--- config.mk ---
export PLATFORM = asap7
export DESIGN_NAME = lrshift_engine
export DESIGN_NICKNAME = d
export VERILOG_FILES = /design/src/rtl/lrshift_engine.sv
export SDC_FILE = /design/constraint.sdc
export NUM_CORES = 1
export LEC_CHECK = 0
export ABC_AREA = 1
export BUFFER_PORTS_ARGS = -buffer_cell BUFx4_ASAP7_75t_R
export CAP_MARGIN = 20
export CORE_MARGIN = 1.5
export CORE_UTILIZATION = 25
export CORNER = TC
export CTS_BUF_LIST = BUFx4_ASAP7_75t_R
export DETAILED_ROUTE_END_ITERATION = 10
export GPL_ROUTABILITY_DRIVEN = 1
export SETUP_SLACK_MARGIN = 40.0
export SYNTH_ARGS = -nofsm -noshare
export SYNTH_HDL_FRONTEND = slang
export SYNTH_SLANG_ARGS = --single-unit
--- constraint.sdc ---
# times in ps, capacitances in fF
create_clock -name clk -period 576 [get_ports clk]
set_clock_uncertainty 15 [all_clocks]
set_input_delay 57.6 -clock clk [delete_from_list [all_inputs] [get_ports clk]]
set_output_delay 57.6 -clock clk [all_outputs]
set_load 3 [all_outputs]
--- src/rtl/lrshift_engine.sv ---
// ---------------------------------------------------------------------------
// lrshift_engine
//
// Purpose:
//   A WIDTH-bit register with parallel load and a sequenced shift/rotate
//   engine. A command applies one single-bit step per clock for a commanded
//   amount. It is a cheaper alternative to a full barrel shifter wherever a
//   variable-distance shift or a serial stream is needed.
//
// Ports:
//   clk     in   clock; all state updates on the rising edge
//   reset   in   synchronous active-high reset; clears all state
//   load    in   parallel load request (honoured only when idle)
//   din     in   WIDTH-bit parallel load data
//   start   in   shift command request (honoured only when idle, load=0)
//   op      in   3-bit operation: 000 SRL, 001 SLL, 010 SRA, 011 ROR,
//                100 ROL, 101..111 behave as a zero-length command
//   amount  in   AMT_W-bit number of single-bit steps
//   sin     in   serial fill bit for SRL/SLL, sampled on every shifting edge
//   out     out  register contents
//   sout    out  bit shifted out on the most recent shifting edge
//   busy    out  high while further shift steps remain
//   done    out  one-cycle completion pulse
// ---------------------------------------------------------------------------
module lrshift_engine #(
    parameter int WIDTH = 16,
    parameter int AMT_W = 5
) (
    input  logic             clk,
    input  logic             reset,
    input  logic             load,
    input  logic [WIDTH-1:0] din,
    input  logic             start,
    input  logic [2:0]       op,
    input  logic [AMT_W-1:0] amount,
    input  logic             sin,
    output logic [WIDTH-1:0] out,
    output logic             sout,
    output logic             busy,
    output logic             done
);

    typedef enum logic {
        IDLE,
        SHIFT
    } state_t;

    localparam logic [2:0] OP_SRL = 3'b000;
    localparam logic [2:0] OP_SLL = 3'b001;
    localparam logic [2:0] OP_SRA = 3'b010;
    localparam logic [2:0] OP_ROR = 3'b011;
    localparam logic [2:0] OP_ROL = 3'b100;

    localparam logic [AMT_W-1:0] AMT_ONE = AMT_W'(1);

    state_t           state_q, state_d;
    logic [AMT_W-1:0] count_q, count_d;
    logic [2:0]       op_q, op_d;
    logic [WIDTH-1:0] out_q, out_d;
    logic             sout_q, sout_d;
    logic             done_q, done_d;

    logic [2:0]       stepOp;
    logic [WIDTH-1:0] stepOut;
    logic             stepSout;
    logic             cmdIsNull;

    // The first step happens on the accepting edge, before op is latched,
    // so the step logic must look at the live op input while idle.
    assign stepOp = (state_q == SHIFT) ? op_q : op;

    // Zero amounts and unused op codes complete immediately without touching data.
    assign cmdIsNull = (amount == '0) || (op > OP_ROL);

    // One single-bit step of the selected operation.
    always_comb begin
        stepOut  = out_q;
        stepSout = sout_q;
        case (stepOp)
            OP_SRL: begin
                stepOut  = {sin, out_q[WIDTH-1:1]};
                stepSout = out_q[0];
            end
            OP_SLL: begin
                stepOut  = {out_q[WIDTH-2:0], sin};
                stepSout = out_q[WIDTH-1];
            end
            OP_SRA: begin
                stepOut  = {out_q[WIDTH-1], out_q[WIDTH-1:1]};
                stepSout = out_q[0];
            end
            OP_ROR: begin
                stepOut  = {out_q[0], out_q[WIDTH-1:1]};
                stepSout = out_q[0];
            end
            OP_ROL: begin
                stepOut  = {out_q[WIDTH-2:0], out_q[WIDTH-1]};
                stepSout = out_q[WIDTH-1];
            end
            default: begin
                stepOut  = out_q;
                stepSout = sout_q;
            end
        endcase
    end

    // Next-state logic. count_q holds the steps still to perform after the
    // current edge; the engine leaves SHIFT on the edge that performs the
    // last one, which is when done is raised.
    always_comb begin
        state_d = state_q;
        count_d = count_q;
        op_d    = op_q;
        out_d   = out_q;
        sout_d  = sout_q;
        done_d  = 1'b0;

        case (state_q)
            IDLE: begin
                if (load) begin
                    out_d = din;
                end else if (start) begin
                    op_d = op;
                    if (cmdIsNull) begin
                        done_d = 1'b1;
                    end else begin
                        out_d  = stepOut;
                        sout_d = stepSout;
                        if (amount == AMT_ONE) begin
                            done_d = 1'b1;
                        end else begin
                            state_d = SHIFT;
                            count_d = amount - AMT_ONE;
                        end
                    end
                end
            end
            SHIFT: begin
                out_d   = stepOut;
                sout_d  = stepSout;
                count_d = count_q - AMT_ONE;
                if (count_q == AMT_ONE) begin
                    state_d = IDLE;
                    done_d  = 1'b1;
                end
            end
            default: begin
                state_d = IDLE;
                count_d = '0;
            end
        endcase
    end

    // State registers with synchronous reset; reset aborts any command silently.
    always_ff @(posedge clk) begin
        if (reset) begin
            state_q <= IDLE;
            count_q <= '0;
            op_q    <= OP_SRL;
            out_q   <= '0;
            sout_q  <= 1'b0;
            done_q  <= 1'b0;
        end else begin
            state_q <= state_d;
            count_q <= count_d;
            op_q    <= op_d;
            out_q   <= out_d;
            sout_q  <= sout_d;
            done_q  <= done_d;
        end
    end

    assign out  = out_q;
    assign sout = sout_q;
    assign busy = (state_q == SHIFT);
    assign done = done_q;

endmodule

; ---- Word level (Yosys, flattened, before mapping)
; Index checks and enable logic that the tools add are counted.
[word_totals]
ff_bits = 27
latch_bits = 0
ramBits = 0
mem_bits_ro = 0
inputBits = 29
elab_cells = 60
mem_count = 0
[classes]
addsub = 2
n_mul = 0
n_div = 0
magnitude_cmp = 1
n_eq_ne = 12
n_shift = 0
n_mux = 28
n_bitwise = 2
n_reduce_logical = 9
[op_table]
columns = operator, n
row1 = 16-bit one-hot mux with 5 select lines, 1
row2 = 16-bit 2-to-1 mux, 3
row3 = 16-bit one-hot mux with 2 select lines, 1
row4 = 5-bit 2-to-1 mux, 4
row5 = 1-bit 2-to-1 mux, 13
row6 = "5-bit by 1-bit equality test with 1-bit output, second input constant", 2
row7 = 5-bit one-hot mux with 2 select lines, 1
row8 = "5-bit by 1-bit subtractor with 5-bit output, second input constant", 2
row9 = "2-bit != test, second input constant", 4
row10 = 1-bit one-hot mux with 2 select lines, 4
row11 = "3-bit by 2-bit equality test with 1-bit output, second input constant", 2
row12 = "3-bit != test, second input constant", 2
row13 = 3-bit AND reduction, 2
row14 = 5-bit logical NOT, 1
row15 = 4-bit AND reduction, 1
row16 = "3-bit by 1-bit equality test with 1-bit output, second input constant", 1
row17 = "3-bit equality test, second input constant", 1
row18 = "3-bit greater-than comparator, second input constant", 1
row19 = 3-bit logical NOT, 1
row20 = 3-bit 2-to-1 mux, 1
row21 = 3-bit OR reduction, 1
row22 = 1-bit inverter, 2
row23 = 2-bit AND reduction, 1
row24 = 2-bit OR reduction, 1
row25 = 1-bit logical OR, 1

; ---- Logic depth before layout (Yosys ltp)
; Gate-level depths: netlist of the first run.
[depth]
depth_word = 8
ltp_mapped = 10
mapped_depth_nobuf = 8

; ---- Worst setup path before layout of the first run
; No wires, ideal clock.
[synth_path]
path_kind = flip-flop to flip-flop
start = reg state_q, in the netlist busy
end = reg out_q[4], in the netlist out[4]
setup_time_ps = 20.9
t_arrival_ps = 233.5
slack_ps = 306.6
stages_incl_launch_ff = 10
n_path_buf = 4
period_less_slack_ps = 269.4
cell_sequence = DFFHQNx1 > BUFx6f > BUFx6f > OAI21x1 > AOI21x1 > BUFx6f > BUFx6f > AND2x2 > OAI21x1 > AOI21x1
[synth_between]
elab_chain_len = 7
word_cells_on_any_way = 15
classes_between = eq/ne: 6 / mux: 6 / bitwise: 1 / reduce/logical: 2
[synth_rtl]
columns = element, line
row1 = start: declaration, 56  ; state_t state_q, state_d;
row2 = start signal: assignment, 164  ; state_q <= state_d;
row3 = 3-bit 2-to-1 mux, 70  ; assign stepOp = (state_q == SHIFT) ? op_q : op;
row4 = 3-bit equality test (tied with other cells), 79  ; case (stepOp)
row5 = 16-bit one-hot mux with 5 select lines, 79
row6 = 16-bit 2-to-1 mux, 124  ; if (cmdIsNull) begin
row7 = 16-bit 2-to-1 mux, 122  ; end else if (start) begin
row8 = 16-bit 2-to-1 mux, 120  ; if (load) begin
row9 = 16-bit one-hot mux with 2 select lines, 118  ; case (state_q)
row10 = end signal: assignment, 167  ; out_q <= out_d;
row11 = end: declaration, 59  ; logic [WIDTH-1:0] out_q, out_d;
; Parallel ways exist; a longest one is shown, timed or not. The select of a mux whose other input is x is not followed.
; A chain may end at the register's enable or synchronous reset.

; ---- Worst setup path in the final report of the first run
[layout_path]
start = reg state_q, in the netlist busy
end = reg out_q[5], in the netlist out[5]
; The elaborated chain is that of the path after synthesis.

==> impl_metrics.py, run 1 <==
metrics = {
    "routing": {
        "post-route-drc-count": 0,
        "wl_per_cell_um": 1.82,
        "totalWireLength_um": 797,
        "vias": 2647,
        "ant_nets": 0,
        "firstDrtPassIters": 4,
        "drtIter0Drc": 31,
        "vias_per_cell": 6.06,
    },
    "placed_design": {
        "gp_congestion": 0.514,
        "port_buffers": 47,
        "dp_hpwl_um": 637,
        "dp_slack_ps": 155,
    },
    "timing": {
        "setup_slack_ps": 152,
        "rsz0062_at_grt": "false",
        "setup_tns_ps": 0,
        "setup-violations-final": 0,
        "worst_pin_slew_ps": 198,
        "period_needed_ps": 424,
        "drv_slew": 0,
        "min_period_over_period_pct": 73.7,
        "hold_viol": 0,
        "fmax_mhz": 2360,
        "slew_headroom_pct": 38.2,
    },
    "yosys": {
        "synth_seq_cells": 27,
        "ys_warn_count": 1,
        "synth-simple-area-share_pct": 32.4,
        "synth-xor-area-share_pct": 0.872,
        "syn_area_um2": 36.8,
        "ys_types": 26,
        "avgSynthCellArea_um2": 0.118,
        "seq_area_frac_synth_pct": 21.4,
        "synth-compound-area-share_pct": 35.1,
        "synthAdderAreaFrac_pct": 0,
        "synth_nets": 340,
        "synth_comb_area_leader": "compound AO/OA/AOI/OAI gates",
        "syn_inst": 311,
    },
    "cells_and_area": {
        "syn_to_final_growth_pct": 16.2,
        "n_antenna_cell": 0,
        "final_net_count": 379,
        "drive_gt1_share_pct": 28.4,
        "post-route-util_pct": 29.7,
    },
    "clocking": {
        "clock_latency_ps": 57,
        "clockBufferDepth": 2,
        "cts_tree": "done",
        "cts.sinks": 27,
        "root_buffer": "BUFx4",
        "numCtsBuffers": 3,
        "ctsHoldBuffers": 0,
        "cts_max_level": 1,
        "cts_setup_buffers": 0,
        "cts_resized": 0,
        "clk_pin_slew_ps": 32,
    },
    "floorplanning": {
        "die_x_um": 15.1,
        "dieArea_um2": 229,
        "num_io_pins": 48,
        "start_util_pct": 25.6,
        "core_area_um2": 144,
        "num_rows": 44,
        "die_h_um": 15.1,
    },
    "power": {
        "p_total_mw": 0.176,
        "p_leak_nw": 33.1,
        "vdd_drop_max_mv": 0.901,
        "powerDensity_nw_per_um2": 4130,
    },
    "global_routing": {
        "use_m3_pct": 8.13,
        "gr-usage-all-layers_pct": 4.38,
        "busiest_layer": "M2",
        "grt_max_degree": 21,
        "m2_usage_pct": 10.5,
        "m4_usage_pct": 1.60,
        "grt_pass1_vias": 2580,
        "grt_pass1_wl_um": 1300,
        "overflow": 0,
    },
    "critical_path": {
        "cp-end-kind": "flip-flop",
        "required_ps": 605,
        "crit_top_cell": "AOI21x1",
        "crit_path_start": "busy",
        "slowest_delay_ps": 139,
        "critPathLaunchType": "flip-flop",
        "crit_fanout": 20,
        "crit_type": "flip-flop to flip-flop",
        "regToRegStartpoint": "busy",
        "crit_arrival_ps": 453,
        "cp_slowest_cell": "DFFHQNx1",
        "worstPathCellList": "AND2x2 > NOR2x2 > AOI21x1 > BUFx3 > AOI21x1 > NAND2x1 > OAI21x1 > AOI21x1",
    },
    "job": {
        "maxCapViolCount": 0,
    },
    "hold_path": {
        "hp-class": "primary input to flip-flop",
        "worstHoldStart": "din[8]",
    },
    "outcome": {
        "run_status": "finished, final reports clean",
    },
}
-- cell type report --
cell class                      count  area, um2
Clock inverter                      1     0.0583
Sequential cell                    27       7.87
Multi-Input combinational cell    233       25.2
Fill cell                         689        101
Clock buffer                        3      0.306
Timing Repair Buffer               49       4.97
Tap cell                           88       2.57
Inverter                           36       1.79
-- Yosys cell counts (all sizes together) --
cell type | number | area [um2]
OA211 | 1 | 0.117
AND2 | 16 | 1.57
OR5 | 1 | 0.117
OAI21 | 47 | 5.48
NOR3 | 9 | 1.44
XOR2 | 1 | 0.160
OR3 | 2 | 0.175
INV | 36 | 1.79
NAND2 | 56 | 5.19
XNOR2 | 1 | 0.160
AO21 | 11 | 0.962
DFFHQN | 27 | 7.87
NOR2 | 30 | 3.15
AOI21 | 51 | 5.95
AND3 | 3 | 0.262
BUF | 15 | 1.95
OA21 | 4 | 0.408
-- power breakdown --
part	total, mW	switching (mW)	leakage, nW	internal, mW
logic	0.0794	0.0483	26.6	0.0311
clock network	0.0293	0.0193	0.409	0.0100
registers	0.0677	0.00601	6.07	0.0617
total	0.176	0.0736	33.1	0.103
-- worst max-delay path: cells and delay by family, from the launching register on --
kind | cells | cell delay [ps]
AOI/OAI and AO/OA | 4 | 112
buffers and inverters | 1 | 55
DFF | 1 | 139
and+or+nand+nor | 3 | 84
-- final timing paths --
path              cells past startpoint  slack (ps)     end
hold / removal                        3          10  out[8]
setup / recovery                      8         152  out[5]
hold reg to reg                       3          50    sout
setup reg to reg                      8         152  out[5]
-- per-stage QoR --
stage | cells | hold WS, ps | area, um2
after floorplan | 311 | 37.3 | 36.8
after global placement | 433 | 50.2 | 42.4
after detailed placement | 433 | 50.8 | 42.4
after CTS | 437 | 10.4 | 42.7
after global routing | 437 | 9.28 | 42.7
final | 437 | 10.3 | 42.7
-- metal layers --
| metal | routed length (um) | up-vias |
|---|---|---|
| M7 | 0 | - |
| M6 | 0 | 0 |
| M5 | 19 | 0 |
| M4 | 60 | 20 |
| M3 | 369 | 101 |
| M2 | 349 | 1437 |
| M1 | - | 1089 |
-- cells by family (layout without fill, tap and decap cells) --
group,count (synthesis),count (layout)
flip-flops,27,27
buffers and inverters,51,89
XOR/XNOR,2,2
AO/OA/AOI/OAI,114,114
AND/OR/NAND/NOR,117,117
-- registers in the layout, summed over array words and instances (netlist names) --
| register | count |
|---|---|
| sout | 1 |
| count_q | 5 |
| done | 1 |
| out | 16 |
| busy | 1 |
| op_q | 3 |
-- cell usage in the layout, fill, tap and decap left out, drive strengths merged --
cell | synthesis | final
NAND2 | 56 | 56
BUF | 15 | 52
AOI21 | 51 | 51
OAI21 | 47 | 47
INV | 36 | 37
NOR2 | 30 | 30
DFFHQN | 27 | 27
AND2 | 16 | 16
AO21 | 11 | 11
NOR3 | 9 | 9
OA21 | 4 | 4
AND3 | 3 | 3
OR3 | 2 | 2
OR5 | 1 | 1
XOR2 | 1 | 1
OA211 | 1 | 1
XNOR2 | 1 | 1
Power figures use the tool's default switching activity.
==> run 2, diff against run 1 <==
==> constraint.sdc (replaced) <==
# times in ps, capacitances in fF
create_clock -name clk -period 408 [get_ports clk]
set_clock_uncertainty 15 [all_clocks]
set_input_delay 40.8 -clock clk [delete_from_list [all_inputs] [get_ports clk]]
set_output_delay 40.8 -clock clk [all_outputs]
set_load 3 [all_outputs]
==> run 2 against run 1 <==
  * Maximum frequency grew 28%
  * First-iteration DRC count grew 87%
  * Total power grew 45%
  * Critical path depth shrank 1
  * Clock-buffer cell count grew 1
  * Cell area grew 3.0%
  * Worst setup slack lost 76 ps
  * Flip-flop and latch count is the same
  * Worst hold slack gained 1.3 ps
  * Die area is the same
  * Critical path type unchanged
  * Largest cell class unchanged
==> impl_metrics.py, run 2 (same netlist as run 1, synthesis figures left out) <==
metrics = {
    "hold_path": {
        "holdPathStages": 5,
        "hp-class": "primary input to flip-flop",
    },
    "routing": {
        "wl_m2_um": 366,
        "post-route-drc-count": 0,
        "m4_length_um": 62,
        "drtIter0Drc": 58,
        "wl_per_cell_um": 1.81,
        "ant_nets": 0,
        "firstDrtPassIters": 2,
        "vias_per_cell": 6.05,
        "routed.top_layer": "M5",
        "totalWireLength_um": 821,
        "vias": 2742,
        "dr_wl_m3_um": 374,
    },
    "global_routing": {
        "gr-usage-all-layers_pct": 4.42,
        "grt_max_degree": 21,
        "overflow": 0,
        "grt_pass1_vias": 2622,
        "grt_pass1_wl_um": 1300,
    },
    "floorplanning": {
        "num_io_pins": 48,
        "dieArea_um2": 229,
        "core_area_um2": 144,
        "die_h_um": 15.1,
        "die_x_um": 15.1,
        "num_rows": 44,
        "start_util_pct": 25.6,
    },
    "placed_design": {
        "dp_hpwl_um": 649,
        "gp_congestion": 0.552,
        "place_inst": 437,
        "dpl_cell_area_um2": 42.7,
        "port_buffers": 47,
    },
    "clocking": {
        "cts.sinks": 27,
        "numCtsBuffers": 3,
        "clk_pin_slew_ps": 31,
        "clockBufferDepth": 2,
        "cts_max_level": 1,
        "cts_tree": "done",
        "root_buffer": "BUFx4",
        "clock_latency_ps": 57,
    },
    "critical_path": {
        "worstPathCellList": "BUFx3 > INVx2 > NOR2x2 > NAND2x2 > INVx6 > AOI21x1 > AOI21x1",
        "crit_arrival_ps": 372,
        "crit_family": "buffers and inverters",
        "rr_worst_depth": 7,
        "cp_slowest_cell": "NAND2x2",
        "crit_cells": 7,
        "required_ps": 448,
        "slowest_delay_ps": 57,
        "crit_fanout": 20,
        "cp-end-kind": "flip-flop",
        "critPathLaunchType": "flip-flop",
        "crit_top_cell": "AOI21x1",
        "critPathBufInv": 3,
        "crit_type": "flip-flop to flip-flop",
    },
    "timing": {
        "setup-violations-final": 0,
        "hold_viol": 0,
        "drv_slew": 0,
        "slew_headroom_pct": 35.8,
        "min_period_over_period_pct": 81.4,
        "period_needed_ps": 332,
        "fmax_mhz": 3010,
        "rsz0062_at_grt": "false",
        "setup_tns_ps": 0,
        "worst_pin_slew_ps": 206,
    },
    "cells_and_area": {
        "stdcell_count": 453,
        "mostFrequentLayoutCells": "AOI21x1, NAND2x1, BUFx4",
        "n_antenna_cell": 0,
        "multiInputGateArea_um2": 25.2,
        "drive_gt1_share_pct": 31.5,
        "fin_area_um2": 44.0,
        "regArea_um2": 7.87,
        "syn_to_final_growth_pct": 19.6,
        "largest_reg_flops": 16,
        "final_net_count": 395,
        "fillers": 678,
    },
    "power": {
        "p_leak_nw": 34.4,
        "powerDensity_nw_per_um2": 5800,
        "p_total_mw": 0.255,
        "vdd_drop_max_mv": 1.49,
    },
    "outcome": {
        "run_status": "finished, final reports clean",
    },
    "job": {
        "maxCapViolCount": 0,
    },
}
-- run 2: cell types whose count changed in the layout (fill, tap and decap cells not counted) --
cell / before / now
BUFx4: 50 / 51
BUFx2: 0 / 12
BUFx3: 2 / 6
INVx2: 7 / 6
-- run 2: tightest hold or removal path, cell delays in order --
cell	delay [ps]
BUFx4	23
NOR2x1	11
AOI21x1	9
OAI21x1	7
AOI21x1	8
-- run 2: metrics by stage --
stage	setup slack (ps)	utilization [%]	hold slack, ps
finish	75.9	30.6	11.7
global route	58.5	30.6	11.0
CTS	77.9	30.6	10.9
detailed placement	81.4	29.7	48.6
global placement	84.7	29.7	48.7
floorplan	139	-	20.5
-- run 2: routing by layer --
| metal | global-route usage, % | up-vias |
|---|---|---|
| M1 | - | 1121 |
| M2 | 10.4 | 1480 |
| M3 | 8.46 | 114 |
| M4 | 1.60 | 27 |
| M5 | 0.912 | 0 |
| M6 | 0 | 0 |
| M7 | 0 | - |
-- run 2: worst paths after layout --
| check | startpoint | slack [ps] | endpoint |
|---|---|---|---|
| worst max-delay path | busy | 76 | out[13] |
| worst min-delay path | din[1] | 12 | out[1] |
| worst max register to register | busy | 76 | out[13] |
| worst min register to register | sout | 50 | sout |
-- run 2: where the power goes --
group	switching (mW)	internal, mW	leakage, nW
Combinational	0.0706	0.0462	27.9
Sequential	0.00730	0.0871	6.07
Clock	0.0262	0.0178	0.477
Total	0.104	0.151	34.4
-- run 2: repair_timing --
item	in CTS	in global routing
hold endpoints to repair	21	0
setup buffers	0	0
resized for setup	0	0
hold buffers	12	0
-- run 2: area by class of cell --
class | instances | area share (%)
inverter | 36 | 4.08
tap | 88 | 5.83
sequential | 27 | 17.9
timing repair buffer | 65 | 14.1
multi-input combinational | 233 | 57.2
clock buffer | 4 | 0.928
==> run 3, diff against run 2 <==
--- a/config.mk
+++ b/config.mk
@@ -5,7 +5,7 @@
 export SDC_FILE = /design/constraint.sdc
 export NUM_CORES = 1
 export LEC_CHECK = 0
-export ABC_AREA = 1
+export ABC_AREA = 0
 export BUFFER_PORTS_ARGS = -buffer_cell BUFx4_ASAP7_75t_R
 export CAP_MARGIN = 20
 export CORE_MARGIN = 1.5
==> constraint.sdc (replaced) <==
# times in ps, capacitances in fF
create_clock -name clk -period 310 [get_ports clk]
set_clock_uncertainty 15 [all_clocks]
set_input_delay 31 -clock clk [delete_from_list [all_inputs] [get_ports clk]]
set_output_delay 31 -clock clk [all_outputs]
set_load 3 [all_outputs]
==> run 3 against run 2 <==
  * Worst setup slack got worse by 55 ps
  * Synthesized area decreased by 20%
  * Non-clock buffer count unchanged
  * Synthesized cell count decreased by 22%
  * Sequential share of layout area increased by 3.1 points
  * Cell count decreased by 17%
  * Sequential power increased by 37%
  * Cell area decreased by 15%
  * Critical path type unchanged
  * Largest cell class unchanged
==> impl_metrics.py, run 3 <==
metrics = {
    "critical_path": {
        "cp-end-kind": "flip-flop",
        "critPathLaunchType": "flip-flop",
        "crit_type": "flip-flop to flip-flop",
        "required_ps": 349,
        "crit_arrival_ps": 328,
        "crit_fanout": 8,
    },
    "global_routing": {
        "grt_max_degree": 27,
        "grt_pass1_wl_um": 1300,
        "overflow": 0,
        "gr-usage-all-layers_pct": 5.10,
        "grt_pass1_vias": 2436,
    },
    "clocking": {
        "cts.sinks": 27,
        "root_buffer": "BUFx4",
        "cts_max_level": 1,
        "clockBufferDepth": 2,
        "cts_tree": "done",
        "clock_latency_ps": 55,
        "numCtsBuffers": 3,
        "clk_pin_slew_ps": 29,
    },
    "timing": {
        "setup-violations-final": 0,
        "drv_slew": 0,
        "slew_headroom_pct": 63.0,
        "period_needed_ps": 289,
        "worst_pin_slew_ps": 118,
        "min_period_over_period_pct": 93.3,
        "fmax_mhz": 3460,
        "setup_tns_ps": 0,
        "hold_viol": 0,
        "rsz0062_at_grt": "true",
    },
    "placed_design": {
        "gp_congestion": 0.522,
        "port_buffers": 47,
        "dp_hpwl_um": 575,
        "place_inst": 358,
        "dpl_cell_area_um2": 35.6,
    },
    "power": {
        "intPower_mw": 0.211,
        "power.switching_mw": 0.111,
        "power.share.switching_pct": 34.4,
        "vdd_drop_max_mv": 2.18,
        "p_leak_nw": 30.4,
        "p_seq_share_pct": 40.0,
        "pwr-share-clk_pct": 17.3,
        "powerDensity_nw_per_um2": 8580,
        "p_total_mw": 0.322,
        "p_comb_share_pct": 42.7,
    },
    "yosys": {
        "syn_area_um2": 29.5,
        "seq_area_frac_synth_pct": 26.7,
        "synth_nets": 273,
        "ys_async_sr_fraction_pct": 0,
        "ys_warn_count": 1,
        "synth_area_leaders": "DFFHQNx1, AO32x1, AO221x1",
        "avgSynthCellArea_um2": 0.121,
        "ys.flop_type": "DFFHQNx1",
        "ys_types": 30,
        "synth.largest_area_cell": "DFFHQNx1",
        "netlist.area_leader.share_pct": 26.7,
        "synthMostInstantiatedCell": "INVx1",
        "synth_seq_cells": 27,
        "yosys-top-cells-count": "INVx1, DFFHQNx1, AO21x1",
        "syn_inst": 244,
    },
    "floorplanning": {
        "start_util_pct": 25.9,
        "num_io_pins": 48,
        "die_h_um": 13.9,
        "core_area_um2": 114,
        "num_rows": 39,
        "dieArea_um2": 192,
        "die_x_um": 13.9,
    },
    "cells_and_area": {
        "drive_gt1_share_pct": 34.7,
        "mostFrequentLayoutCells": "BUFx4, INVx1, DFFHQNx1",
        "regArea_um2": 7.87,
        "stdcell_count": 375,
        "layout_commonest_cell": "BUFx4",
        "largest_reg_flops": 16,
        "syn_to_final_growth_pct": 27.3,
        "multiInputGateArea_um2": 18.8,
        "fillers": 549,
        "final_net_count": 327,
        "n_antenna_cell": 0,
        "fin_area_um2": 37.6,
        "post-route-util_pct": 33.0,
    },
    "routing": {
        "post-route-drc-count": 0,
        "vias": 2680,
        "ant_nets": 0,
        "dr_wl_m3_um": 381,
        "wl_m2_um": 328,
        "vias_per_cell": 7.15,
        "drtIter0Drc": 140,
        "totalWireLength_um": 834,
        "firstDrtPassIters": 4,
        "wl_per_cell_um": 2.22,
        "m4_length_um": 93,
    },
    "hold_path": {
        "hp-class": "primary input to flip-flop",
    },
    "outcome": {
        "run_status": "finished, final reports clean",
    },
    "job": {
        "maxCapViolCount": 0,
    },
}
run 3: cell types whose count changed after synthesis, sizes merged, moves of 10 or more:
cell / delta
AO221: +16
AND3: +16
AO21: +13
NAND2: -36
AO32: +21
NOR2: -28
AND2: -10
OAI21: -43
AOI21: -47
run 3: cell families after synthesis:
kind of cell           after synthesis  share of synthesized area [%]
XOR/XNOR                             2                           1.09
AO/OA/AOI/OAI                       99                           41.5
AND/OR/NAND/NOR                     62                           19.2
flip-flops                          27                           26.7
buffers and inverters               54                           11.5
run 3: power groups by stage:
stage	registers, mW	clock network [mW]	logic, mW
floorplan	0.131	0	0.0991
global placement	0.133	0	0.128
detailed placement	0.133	0	0.129
CTS	0.129	0.0568	0.137
global route	0.130	0.0598	0.144
finish	0.129	0.0558	0.137
run 3: per-stage QoR:
step / hold WS, ps / worst slack, ps
floorplan: 26.4 / 11.1
global placement: 50.5 / 8.67
detailed placement: 50.0 / 9.09
CTS: 2.47 / 22.2
global route: 1.37 / 13.6
finish: 1.88 / 20.9
run 3: critical path, stage by stage (launching register included):
cell and delay, ps:
DFFHQNx1 76, INVx5 19, OR2x6 32, AO221x2 46
AO32x1 35, AO221x1 30, AO32x1 31
run 3: cell type report:
| type | count | area share (%) |
|---|---|---|
| inverter | 35 | 4.23 |
| tap | 78 | 6.06 |
| timing repair buffer | 65 | 17.5 |
| multi-input combinational | 166 | 50.1 |
| clock buffer | 4 | 1.09 |
| sequential | 27 | 21.0 |
run 3: routing by layer:
metal | up-vias | track usage (%) | part of all wire [%]
M1 | 1033 | - | -
M2 | 1413 | 12.1 | 39
M3 | 201 | 9.76 | 46
M4 | 29 | 1.75 | 11
M5 | 2 | 1.23 | 3.8
M6 | 2 | 0 | 0
M7 | - | 0 | 0
run 3: worst paths after layout:
kind | start | end | slack [ps] | cells after the start
worst max-delay path | busy | out[0] | 21 | 6
worst min-delay path | reset | count_q[3] | 2 | 3
worst max register to register | busy | out[0] | 21 | 6
worst min register to register | count_q[4] | count_q[4] | 54 | 2
run 3: repair_timing:
action,CTS,global route
gates resized for setup,9,1
hold buffers,4,0
pin swaps,11,1
cloned,4,0
setup buffers,5,0
endpoints found under the setup margin,17,17
hold endpoints to repair,13,0
